`src/rtl/append_unpacker.sv`:
```
// Receive-side tag stripper: collects tagged 2-bit symbols, packs them MSB-first
// into output words, and drops the remainder of any frame carrying an illegal tag.
module append_unpacker #(
    parameter int N_SYM = 4,
    parameter int CNT_W = 8
) (
    input  logic                     clk,
    input  logic                     rst_n,
    input  logic                     in_valid,
    output logic                     in_ready,
    input  logic [3:0]               in_word,
    output logic                     out_valid,
    input  logic                     out_ready,
    output logic [2*N_SYM-1:0]       out_data,
    output logic                     out_last,
    output logic [$clog2(N_SYM):0]   out_cnt,
    output logic                     err_pulse,
    output logic [CNT_W-1:0]         err_count
);

    localparam int DW = 2 * N_SYM;
    localparam int CW = $clog2(N_SYM) + 1;

    typedef enum logic [1:0] {
        IDLE    = 2'd0,
        COLLECT = 2'd1,
        DROP    = 2'd2
    } state_t;

    state_t          state_q, state_d;
    logic [CW-1:0]   idx_p0, idx_d;
    logic [DW-1:0]   acc_p0, acc_d, acc_ins;
    logic [1:0]      tag, sym;
    logic            accept, load, err_set;

    function automatic logic [DW-1:0] place_sym(input logic [DW-1:0] acc,
                                                input logic [CW-1:0] idx,
                                                input logic [1:0]    s);
        logic [DW-1:0] r;
        r = acc;
        for (int p = 0; p < N_SYM; p++) begin
            if (idx == CW'(p)) r[DW-1-2*p -: 2] = s;
        end
        return r;
    endfunction

    function automatic logic [CNT_W-1:0] sat_inc(input logic [CNT_W-1:0] c);
        return (&c) ? c : c + 1'b1;
    endfunction

    assign tag = in_word[3:2];
    assign sym = in_word[1:0];

    // Held low during reset so nothing is taken while the collector is cleared.
    assign in_ready = rst_n && ((state_q == DROP) || !out_valid || out_ready);
    assign accept   = in_valid && in_ready;
    assign acc_ins  = place_sym(acc_p0, idx_p0, sym);

    always_comb begin
        state_d = state_q;
        idx_d   = idx_p0;
        acc_d   = acc_p0;
        load    = 1'b0;
        err_set = 1'b0;
        if (accept) begin
            case (state_q)
                IDLE, COLLECT: begin
                    if (!tag[1]) begin
                        err_set = 1'b1;
                        idx_d   = '0;
                        acc_d   = '0;
                        state_d = (state_q == COLLECT) ? DROP : IDLE;
                    end else if (idx_p0 == CW'(N_SYM - 1) || tag[0]) begin
                        load    = 1'b1;
                        idx_d   = '0;
                        acc_d   = '0;
                        state_d = IDLE;
                    end else begin
                        acc_d   = acc_ins;
                        idx_d   = idx_p0 + 1'b1;
                        state_d = COLLECT;
                    end
                end
                DROP: begin
                    if (tag == 2'b11) state_d = IDLE;
                end
                default: state_d = IDLE;
            endcase
        end
    end

    // Collector state and output register; load cannot collide with a stalled word
    // because in_ready already excludes that case outside DROP.
    always_ff @(posedge clk or negedge rst_n) begin
        if (!rst_n) begin
            state_q   <= IDLE;
            idx_p0    <= '0;
            acc_p0    <= '0;
            out_valid <= 1'b0;
            out_data  <= '0;
            out_last  <= 1'b0;
            out_cnt   <= '0;
            err_pulse <= 1'b0;
            err_count <= '0;
        end else begin
            state_q   <= state_d;
            idx_p0    <= idx_d;
            acc_p0    <= acc_d;
            err_pulse <= err_set;
            if (err_set) err_count <= sat_inc(err_count);
            if (load) begin
                out_valid <= 1'b1;
                out_data  <= acc_ins;
                out_cnt   <= idx_p0 + 1'b1;
                out_last  <= tag[0];
            end else if (out_ready) begin
                out_valid <= 1'b0;
            end
        end
    end

endmodule

```
`config.mk`:
```
export PLATFORM = asap7
export DESIGN_NAME = append_unpacker
export DESIGN_NICKNAME = d
export VERILOG_FILES = /design/src/rtl/append_unpacker.sv
export SDC_FILE = /design/constraint.sdc
export NUM_CORES = 1
export LEC_CHECK = 0
export BUFFER_PORTS_ARGS = -buffer_cell BUFx4_ASAP7_75t_R
export CAP_MARGIN = 0
export CORE_ASPECT_RATIO = 0.7
export CORE_UTILIZATION = 51
export CORNER = WC
export CTS_CLUSTER_DIAMETER = 15
export DETAILED_ROUTE_END_ITERATION = 8
export HOLD_SLACK_MARGIN = 8.0
export PLACE_DENSITY = 0.7
export SKIP_CTS_REPAIR_TIMING = 1
export SLEW_MARGIN = 20
export SYNTH_ARGS = -nofsm -noshare
export SYNTH_HDL_FRONTEND = slang
export SYNTH_SLANG_ARGS = --single-unit
```
`constraint.sdc`:
```
# times in ps, capacitances in fF
create_clock -name clk -period 440 [get_ports clk]
set_input_delay 22 -clock clk [delete_from_list [all_inputs] [get_ports clk]]
set_output_delay 22 -clock clk [all_outputs]
set_load 10 [all_outputs]
```
==> results of run 1 <==
[power by group]
group / switching (uW) / leakage (uW) / internal, uW
clock network: 22.8 / 0.0123 / 22.7
registers: 16.5 / 0.0805 / 95.7
logic: 123 / 0.222 / 71.4
total: 163 / 0.315 / 190
[layout make-up]
type | count | area (sq um) | area share [%]
Tap cell | 44 | 1.28 | 3.84
Tie cell | 35 | 1.53 | 4.58
Sequential cell | 35 | 13.3 | 39.7
Inverter | 36 | 1.57 | 4.71
Timing Repair Buffer | 42 | 3.94 | 11.8
Clock buffer | 8 | 0.787 | 2.35
Multi-Input combinational cell | 105 | 11.1 | 33.1
[through the flow]
step | cell area [sq um] | utilization, % | hold WS [ps]
finish | 33.4 | 65.2 | 12.5
global route | 33.4 | 65.2 | 8.82
CTS | 33.1 | 64.5 | -17.0
detailed placement | 32.3 | 62.9 | 74.0
global placement | 32.3 | 62.9 | 74.7
floorplan | 28.4 | - | -6.25
[kinds of logic (layout without fill, tap and decap cells)]
kind of cell	count (synthesis)	in the layout
buffers and inverters	48	86
AND/OR/NAND/NOR	51	51
other	1	35
flip-flops	35	35
XOR/XNOR	4	4
AO/OA/AOI/OAI	50	50
[metal layers]
layer | part of all wire, % | track usage (%)
M7 | 0 | 0
M6 | 0 | 0
M5 | 4.3 | 2.83
M4 | 10 | 2.68
M3 | 41 | 10.8
M2 | 44 | 18.9
[Yosys cell counts, drive strengths merged (4+ instances only)]
library cell and number:
AND2 8, AND3 10, AO21 10, AO22 4, AO32 6, AOI21 10, BUF 12, DFFASRHQN 35
INV 36, NAND2 7, NOR2 9, OA21 12, OR3 5, OR5 4, XNOR2 4
[worst max-delay path, delay by kind of cell (launching register included)]
family,cells,cell delay (ps)
buffers and inverters,1,28
AND/OR/NAND/NOR,2,110
AO/OA/AOI/OAI,2,124
flip-flops,1,98
[state kept, by name (all words and copies together) (netlist names)]
signal / cells
acc_p0: 8
err_count: 8
err_pulse: 1
idx_p0: 3
out_cnt: 3
out_data: 8
out_last: 1
out_valid: 1
state_q: 2
[worst paths after layout]
kind	from	end	slack, ps	cells after the start
worst max register to register	idx_p0[0]$_DFFE_PN0P_	out_last$_DFFE_PN0P_	52	5
min in group asynchronous	rst_n	out_valid$_DFFE_PN0P_	20	2
worst min-delay path	in_word[1]	acc_p0[7]$_DFFE_PN0P_	12	4
max in group asynchronous	rst_n	acc_p0[4]$_DFFE_PN0P_	366	2
worst min register to register	acc_p0[7]$_DFFE_PN0P_	acc_p0[7]$_DFFE_PN0P_	82	1
worst max-delay path	idx_p0[0]$_DFFE_PN0P_	out_last$_DFFE_PN0P_	52	5
[placed cells by master, fill, tap and decap left out, types with 2 or more instances in the layout]
cell type and n:
OA21x2 12, AO21x1 10, INVx1 36, OR5x2 3, OR2x2 2, AO22x1 4, BUFx8 2, DFFASRHQNx1 35
NOR2x1 9, OA211x2 3, OAI21x1 2, TIEHIx1 35, AND3x1 8, NAND3x1 2, BUFx2 18, OAI22x1 3
BUFx4 30, AND2x2 8, AND4x1 2, XNOR2x1 3, AND3x2 2, AOI21x1 10, NAND2x1 7, AO32x1 6
OR3x1 5
==> out/results.txt, run 1 <==
Final period demand of the worst path: 388 ps
Die area: 86.4 sq um
Largest cells by area after synthesis: DFFASRHQNx1 (49%), INVx1 (5.8%), OA21x2 (4.5%)
Fin. Hold Viols: 0
First-pass GRT wire length: 772 microns
Cell variety after synth: 29
Deepest clock path buffer count: 2
IO Port Bufs: 30
Layout area overhead: 24.1%
Critical-path top delay cell: DFFASRHQNx1
Routed len/inst: 1.53 microns
H-tree levels: 2
Max-slew headroom: 29.1%
Pre-antenna DRT Iters: 2
Die Span X: 10.7 microns
# diodes: 0
Worst-Skew Late Latency: 77 ps
Routed vias/inst: 6.35
CTS tree: built
Post-synth top area share: 49.2%
Period utilisation layout: 88.3%
XOR/XNOR share of the synthesized area: 2.54%
Drc violations: 0
WP data required: 490 ps
GPL Wtd Cong: 0.519
Setup-failing EPs final: 0
Post-Layout Cell Count: 305
# fillers: 309
Dpl hpwl: 362 microns
Mean Syn Cell Area: 0.143 sq um
Yosys top cell by area: DFFASRHQNx1
Leak: 0.315 uW
Core area: 51.3 sq um
Die height: 8.08 microns
Clock tree sinks: 35
Maximum vdd drop: 4810 uV
Final Total Pwr: 353 uW
Length of routed wiring on M2: 207 microns
Final Worst Setup Slack: 51.6 ps
Clock root buffer: BUFx2
Vias in the first global route: 1602
Synth Cell Area: 26.9 sq um
Sequential area share after synthesis: 49.2%
Clock-pin transition on the worst setup and hold timing paths: 47 ps
FF+latch count, synth: 35
Post-synthesis adder-cell area fraction: 0%
Max-cap violations: 0
Async S/R FF share, synth: 100%
Share of layout cells above drive strength 1: 31.0%
Clock skew: 7.20 ps
Initial Util: 52.5%
Setup TNS: 0 ps
CTS Buf Count: 5
Num rows: 22
Yosys warnings: 1
Slew Limit Fails: 0
Global-route congestion overflow total: 0
Status: complete, no violations
CP Max Fanout: 9
Maximum clock frequency: 2.57 GHz
Worst Hold Class: in2reg
M3 wire length: 190 microns
Pre-CTS setup slack: 59.7 ps
Post-synthesis compound-gate area fraction: 20.5%
DR vias: 1936
Critical path type: reg2reg
RSZ-0062 raised after global routing: false
Critical path, cell by cell: NOR2x1 -> AO21x1 -> NAND2x1 -> AO32x1 -> BUFx2
Placed cells: 292
PwrDens: 10500 nW/um^2
Initial DRC Count: 25
CP arrival: 438 ps
Final wirelength: 467 microns
ANT nets after route: 0
Post-Syn Instances: 189
Tightest Pin Transition: 227 ps
I/O pin total: 31
Top_reg_cell synth: DFFASRHQNx1
Crit-path max cell delay: 98 ps
Main combinational cell family by area after synthesis: compound AO/OA/AOI/OAI gates
Critical path capture point type: flip-flop
M4 WL post-DR: 48 microns
Type of origin of the critical path: flip-flop
Gr usage total: 7.03%
Simple-gate portion of the synthesized area: 18.1%
Largest net degree at the start of global routing: 36
Nets: 268
(Power assumes the default switching activity.)
==> run 2, diff against run 1 <==
--- a/config.mk
+++ b/config.mk
@@ -8,6 +8,7 @@
 export BUFFER_PORTS_ARGS = -buffer_cell BUFx4_ASAP7_75t_R
 export CAP_MARGIN = 0
 export CORE_ASPECT_RATIO = 0.7
+export CORE_MARGIN = 0.5
 export CORE_UTILIZATION = 51
 export CORNER = WC
 export CTS_CLUSTER_DIAMETER = 15
==> out/results.txt, run 2 (synthesized netlist as in run 1, its figures left out) <==
H-tree levels: 2 (unchanged)
Layout area overhead: 25.4% (was 24.1%)
Setup TNS: 0 ps (unchanged)
Deepest clock path buffer count: 2 (unchanged)
M3 wire length: 202 microns (was 190 microns)
Global-route congestion overflow total: 0 (unchanged)
Commonest cells after routing, fill and taps aside: INVx1 (36), DFFASRHQNx1 (35), TIEHIx1 (35) (unchanged)
Num rows: 22 (unchanged)
Leak: 0.322 uW (was 0.315 uW)
DR vias: 1912 (was 1936)
Clock root buffer: BUFx2 (unchanged)
PwrDens: 10800 nW/um^2 (was 10500 nW/um^2)
Comb pwr share: 53.7% (was 55.3%)
Tightest Pin Transition: 228 ps (was 227 ps)
Final wirelength: 473 microns (was 467 microns)
Routed len/inst: 1.54 microns (was 1.53 microns)
Critical path type: reg2reg (unchanged)
Power Internal: 199 uW (was 190 uW)
Status: complete, no violations (unchanged)
I/O pin total: 31 (unchanged)
Dpl hpwl: 352 microns (was 362 microns)
Clk pwr share: 15.3% (was 12.9%)
WP data required: 484 ps (was 490 ps)
Nets: 270 (was 268)
M4 WL post-DR: 50 microns (was 48 microns)
CP Max Fanout: 4 (was 9)
Die Span X: 9.69 microns (was 10.7 microns)
Length of routed wiring on M2: 205 microns (was 207 microns)
Max-cap violations: 0 (unchanged)
Largest net degree at the start of global routing: 36 (unchanged)
R2r setup slk: 47 ps (was 52 ps)
# diodes: 0 (unchanged)
Fin. Hold Viols: 0 (unchanged)
Maximum vdd drop: 5130 uV (was 4810 uV)
FF-to-FF End: err_count[4]$_DFFE_PN0P_ (was out_last$_DFFE_PN0P_)
Pre-antenna DRT Iters: 4 (was 2)
CTS tree: built (unchanged)
FF-to-FF path depth: 4 (was 5)
Largest regs: acc_p0 (8), err_count (8), out_data (8) (unchanged)
Clock tree sinks: 35 (unchanged)
Critical path startpoint: err_count[2]$_DFFE_PN0P_ (was idx_p0[0]$_DFFE_PN0P_)
Period utilisation layout: 89.3% (was 88.3%)
GPL Wtd Cong: 0.525 (was 0.519)
Top Layer Used: M5 (unchanged)
Initial DRC Count: 58 (was 25)
Gr usage total: 9.15% (was 7.03%)
CP arrival: 436 ps (was 438 ps)
Die area: 68.6 sq um (was 86.4 sq um)
CTS Buf Count: 5 (unchanged)
Drc violations: 0 (unchanged)
Worst Hold Class: in2reg (unchanged)
Worst r2r src: err_count[2]$_DFFE_PN0P_ (was idx_p0[0]$_DFFE_PN0P_)
Share of layout cells above drive strength 1: 31.6% (was 31.0%)
IO Port Bufs: 30 (unchanged)
Routed vias/inst: 6.23 (was 6.35)
Initial Util: 52.5% (unchanged)
Clock skew: 7.87 ps (was 7.20 ps)
Post-route cell area: 33.8 sq um (was 33.4 sq um)
Reg power frac: 31.0% (was 31.8%)
Type of origin of the critical path: flip-flop (unchanged)
ANT nets after route: 0 (unchanged)
Sw frac: 45.3% (was 46.1%)
Commonest non-fill, non-tap cell in the layout: INVx1 (unchanged)
Final period demand of the worst path: 393 ps (was 388 ps)
Switching Power: 164 uW (was 163 uW)
Maximum clock frequency: 2.55 GHz (was 2.57 GHz)
Critical path capture point type: flip-flop (unchanged)
Setup-failing EPs final: 0 (unchanged)
Vias in the first global route: 1633 (was 1602)
Slew Limit Fails: 0 (unchanged)
RSZ-0062 raised after global routing: false (unchanged)
Worst-Skew Late Latency: 78 ps (was 77 ps)
Placed cell areas: 32.3 sq um (unchanged)
Clock-pin transition on the worst setup and hold timing paths: 51 ps (was 47 ps)
Max-slew headroom: 28.7% (was 29.1%)
Critical Path Sink: err_count[4]$_DFFE_PN0P_ (was out_last$_DFFE_PN0P_)
Fin Hold WS: 13.7 ps (was 12.5 ps)
Die height: 7.08 microns (was 8.08 microns)
First-pass GRT wire length: 767 microns (was 772 microns)
Core area: 51.3 sq um (unchanged)
-- run 2: cell types whose count changed in the layout (fill, tap and decap cells not counted), sizes merged --
cell and change:
BUF +2
-- run 2: per-layer routing --
| metal | vias up | global-route usage (%) |
|---|---|---|
| M1 | 733 | - |
| M2 | 1030 | 26.0 |
| M3 | 123 | 14.2 |
| M4 | 26 | 2.85 |
| M5 | 0 | 2.88 |
| M6 | 0 | 0 |
| M7 | - | 0 |
-- run 2: worst min path at each step --
stage                   start  slack (ps)                      to  cells past startpoint
global route         in_valid          12  state_q[1]$_DFFE_PN0P_                      4
detailed placement  out_ready          74   out_valid$_DFFE_PN0P_                      3
finish               in_valid          14  state_q[1]$_DFFE_PN0P_                      4
floorplan               rst_n          -6   acc_p0[0]$_DFFE_PN0P_                      0
global placement    out_ready          75   out_valid$_DFFE_PN0P_                      3
CTS                 out_ready         -20   out_valid$_DFFE_PN0P_                      3
-- run 2: critical path, cell delays in order (launching register included) --
cell and delay [ps]:
DFFASRHQNx1 122, OR4x1 75, OR5x1 95, AND3x2 46, XNOR2x1 19
-- run 2: power by group through the flow --
stage | Clock, uW | Combinational, uW | Sequential [uW]
3_5_place_dp | 0 | 194 | 115
4_1_cts | 56.2 | 194 | 112
6_report | 55.7 | 195 | 112
2_1_floorplan | 0 | 152 | 114
3_3_place_gp | 0 | 193 | 114
5_1_grt | 58.1 | 202 | 114
-- run 2: area by class of cell --
class,instances,area (sq um)
inverter,36,1.57
tie,35,1.53
multi-input combinational,105,11.1
sequential,35,13.3
tap,44,1.28
fill,280,17.5
timing repair buffer,44,4.08
clock buffer,8,0.977
-- run 2: per-stage QoR --
stage	util (%)	setup slack [ps]	total power [uW]	instances
finish	65.8	47.1	363	307
global route	65.8	32.1	374	307
CTS	64.8	49.9	363	300
detailed placement	62.9	60.7	308	292
global placement	62.9	62.2	308	292
floorplan	-	48.2	266	223
==> run 3, diff against run 2 <==
--- a/config.mk
+++ b/config.mk
@@ -11,12 +11,11 @@
 export CORE_MARGIN = 0.5
 export CORE_UTILIZATION = 51
 export CORNER = WC
+export CTS_BUF_LIST = BUFx8_ASAP7_75t_R
 export CTS_CLUSTER_DIAMETER = 15
 export DETAILED_ROUTE_END_ITERATION = 8
 export HOLD_SLACK_MARGIN = 8.0
 export PLACE_DENSITY = 0.7
-export SKIP_CTS_REPAIR_TIMING = 1
-export SLEW_MARGIN = 20
 export SYNTH_ARGS = -nofsm -noshare
 export SYNTH_HDL_FRONTEND = slang
 export SYNTH_SLANG_ARGS = --single-unit
==> out/results.txt, run 3 (synthesized netlist as in run 1, its figures left out) <==
Clock tree sinks: 35 (unchanged)
CTS tree: built (unchanged)
Maximum vdd drop: 5200 uV (was 5130 uV)
CP Max Fanout: 4 (unchanged)
CTS Buf Count: 5 (unchanged)
Nets: 264 (was 270)
Pre-antenna DRT Iters: 3 (was 4)
Initial DRC Count: 60 (was 58)
Final wirelength: 467 microns (was 473 microns)
Fin. Hold Viols: 0 (unchanged)
CP arrival: 416 ps (was 436 ps)
Initial Util: 52.5% (unchanged)
Commonest non-fill, non-tap cell in the layout: INVx1 (unchanged)
FF-to-FF path depth: 4 (unchanged)
Max-slew headroom: 28.8% (was 28.7%)
Num rows: 22 (unchanged)
I/O pin total: 31 (unchanged)
Layout area overhead: 24.0% (was 25.4%)
# diodes: 0 (unchanged)
Critical path type: reg2reg (unchanged)
Maximum clock frequency: 2.61 GHz (was 2.55 GHz)
Die area: 68.6 sq um (unchanged)
Commonest cells after routing, fill and taps aside: INVx1 (36), DFFASRHQNx1 (35), TIEHIx1 (35) (unchanged)
Routed vias/inst: 6.20 (was 6.23)
Deepest clock path buffer count: 2 (unchanged)
Clock root buffer: BUFx8 (was BUFx2)
Max-cap violations: 0 (unchanged)
Setup TNS: 0 ps (unchanged)
WP data required: 472 ps (was 484 ps)
GPL Wtd Cong: 0.525 (unchanged)
Final Total Pwr: 363 uW (about the same)
Final period demand of the worst path: 383 ps (was 393 ps)
Die height: 7.08 microns (unchanged)
Post-CTS Resized: 0
Hold path cells: 2 (was 4)
Status: complete, no violations (unchanged)
Slew Limit Fails: 0 (unchanged)
Period utilisation layout: 87.1% (was 89.3%)
First-pass GRT wire length: 774 microns (was 767 microns)
Worst-Skew Late Latency: 66 ps (was 78 ps)
Routed len/inst: 1.55 microns (was 1.54 microns)
Largest regs: acc_p0 (8), err_count (8), out_data (8) (unchanged)
Share of layout cells above drive strength 1: 30.0% (was 31.6%)
Post-CTS setup buffer count: 0
Drc violations: 0 (unchanged)
Tightest Pin Transition: 228 ps (about the same)
Die Span X: 9.69 microns (unchanged)
PwrDens: 10900 nW/um^2 (was 10800 nW/um^2)
RSZ-0062 raised after global routing: false (unchanged)
Clock-pin transition on the worst setup and hold timing paths: 21 ps (was 51 ps)
ANT nets after route: 0 (unchanged)
Leak: 0.317 uW (was 0.322 uW)
Dpl hpwl: 352 microns (unchanged)
Clock skew: 2.74 ps (was 7.87 ps)
Worst Hold Class: in2reg (unchanged)
Critical path capture point type: flip-flop (unchanged)
Cts hold-fix bufs: 1
Type of origin of the critical path: flip-flop (unchanged)
Global-route congestion overflow total: 0 (unchanged)
Vias in the first global route: 1641 (was 1633)
H-tree levels: 2 (unchanged)
Setup-failing EPs final: 0 (unchanged)
Largest net degree at the start of global routing: 36 (unchanged)
IO Port Bufs: 30 (unchanged)
Core area: 51.3 sq um (unchanged)
Gr usage total: 9.18% (was 9.15%)
DR vias: 1865 (was 1912)
run 3: cell types whose count changed in the layout (fill, tap and decap cells not counted), sizes merged:
cell	delta
INV	+3
BUF	-9
run 3: power by group:
| part | internal (uW) | leakage (uW) | switching [uW] |
|---|---|---|---|
| Clock | 31.5 | 0.0186 | 24.9 |
| Sequential | 96.4 | 0.0805 | 16.7 |
| Combinational | 70.5 | 0.218 | 123 |
run 3: worst paths after layout:
kind / to / slack, ps / start
worst min-delay path: out_last$_DFFE_PN0P_ / 12 / in_word[2]
worst min register to register: out_cnt[1]$_DFFE_PN0P_ / 84 / out_cnt[1]$_DFFE_PN0P_
worst max register to register: err_count[4]$_DFFE_PN0P_ / 57 / err_count[2]$_DFFE_PN0P_
max in group asynchronous: acc_p0[2]$_DFFE_PN0P_ / 352 / rst_n
min in group asynchronous: err_pulse$_DFF_PN0_ / 39 / rst_n
worst max-delay path: err_count[4]$_DFFE_PN0P_ / 57 / err_count[2]$_DFFE_PN0P_
run 3: metrics by stage:
stage	hold WS [ps]	cell area [sq um]	setup WS, ps	cells	util [%]
global route	12.4	33.4	47.0	301	65.1
CTS	10.8	33.4	59.2	301	65.1
global placement	74.6	32.3	62.2	292	62.9
finish	11.6	33.4	56.7	301	65.1
detailed placement	74.0	32.3	60.7	292	62.9
floorplan	-6.25	28.4	48.2	223	-
run 3: layout make-up:
| type | instances | area (sq um) |
|---|---|---|
| fillers | 286 | 17.9 |
| flip-flops and latches | 35 | 13.3 |
| multi-input cells | 105 | 11.1 |
| repair buffers | 38 | 3.65 |
| inverters | 36 | 1.57 |
| tie cells | 35 | 1.53 |
| well taps | 44 | 1.28 |
| clock buffers | 5 | 0.875 |
| clock inverters | 3 | 0.175 |
run 3: routing by layer:
| layer | wire length, microns | global-route usage (%) |
|---|---|---|
| M2 | 208 | 26.3 |
| M3 | 195 | 14.4 |
| M4 | 49 | 2.85 |
| M5 | 13 | 2.49 |
| M6 | 0 | 0 |
| M7 | 0 | 0 |
run 3: critical path, cell delays in order (launching register included):
cell and delay, ps:
DFFASRHQNx1 112, OR4x1 76, OR5x1 96, AND3x2 46, XNOR2x1 19
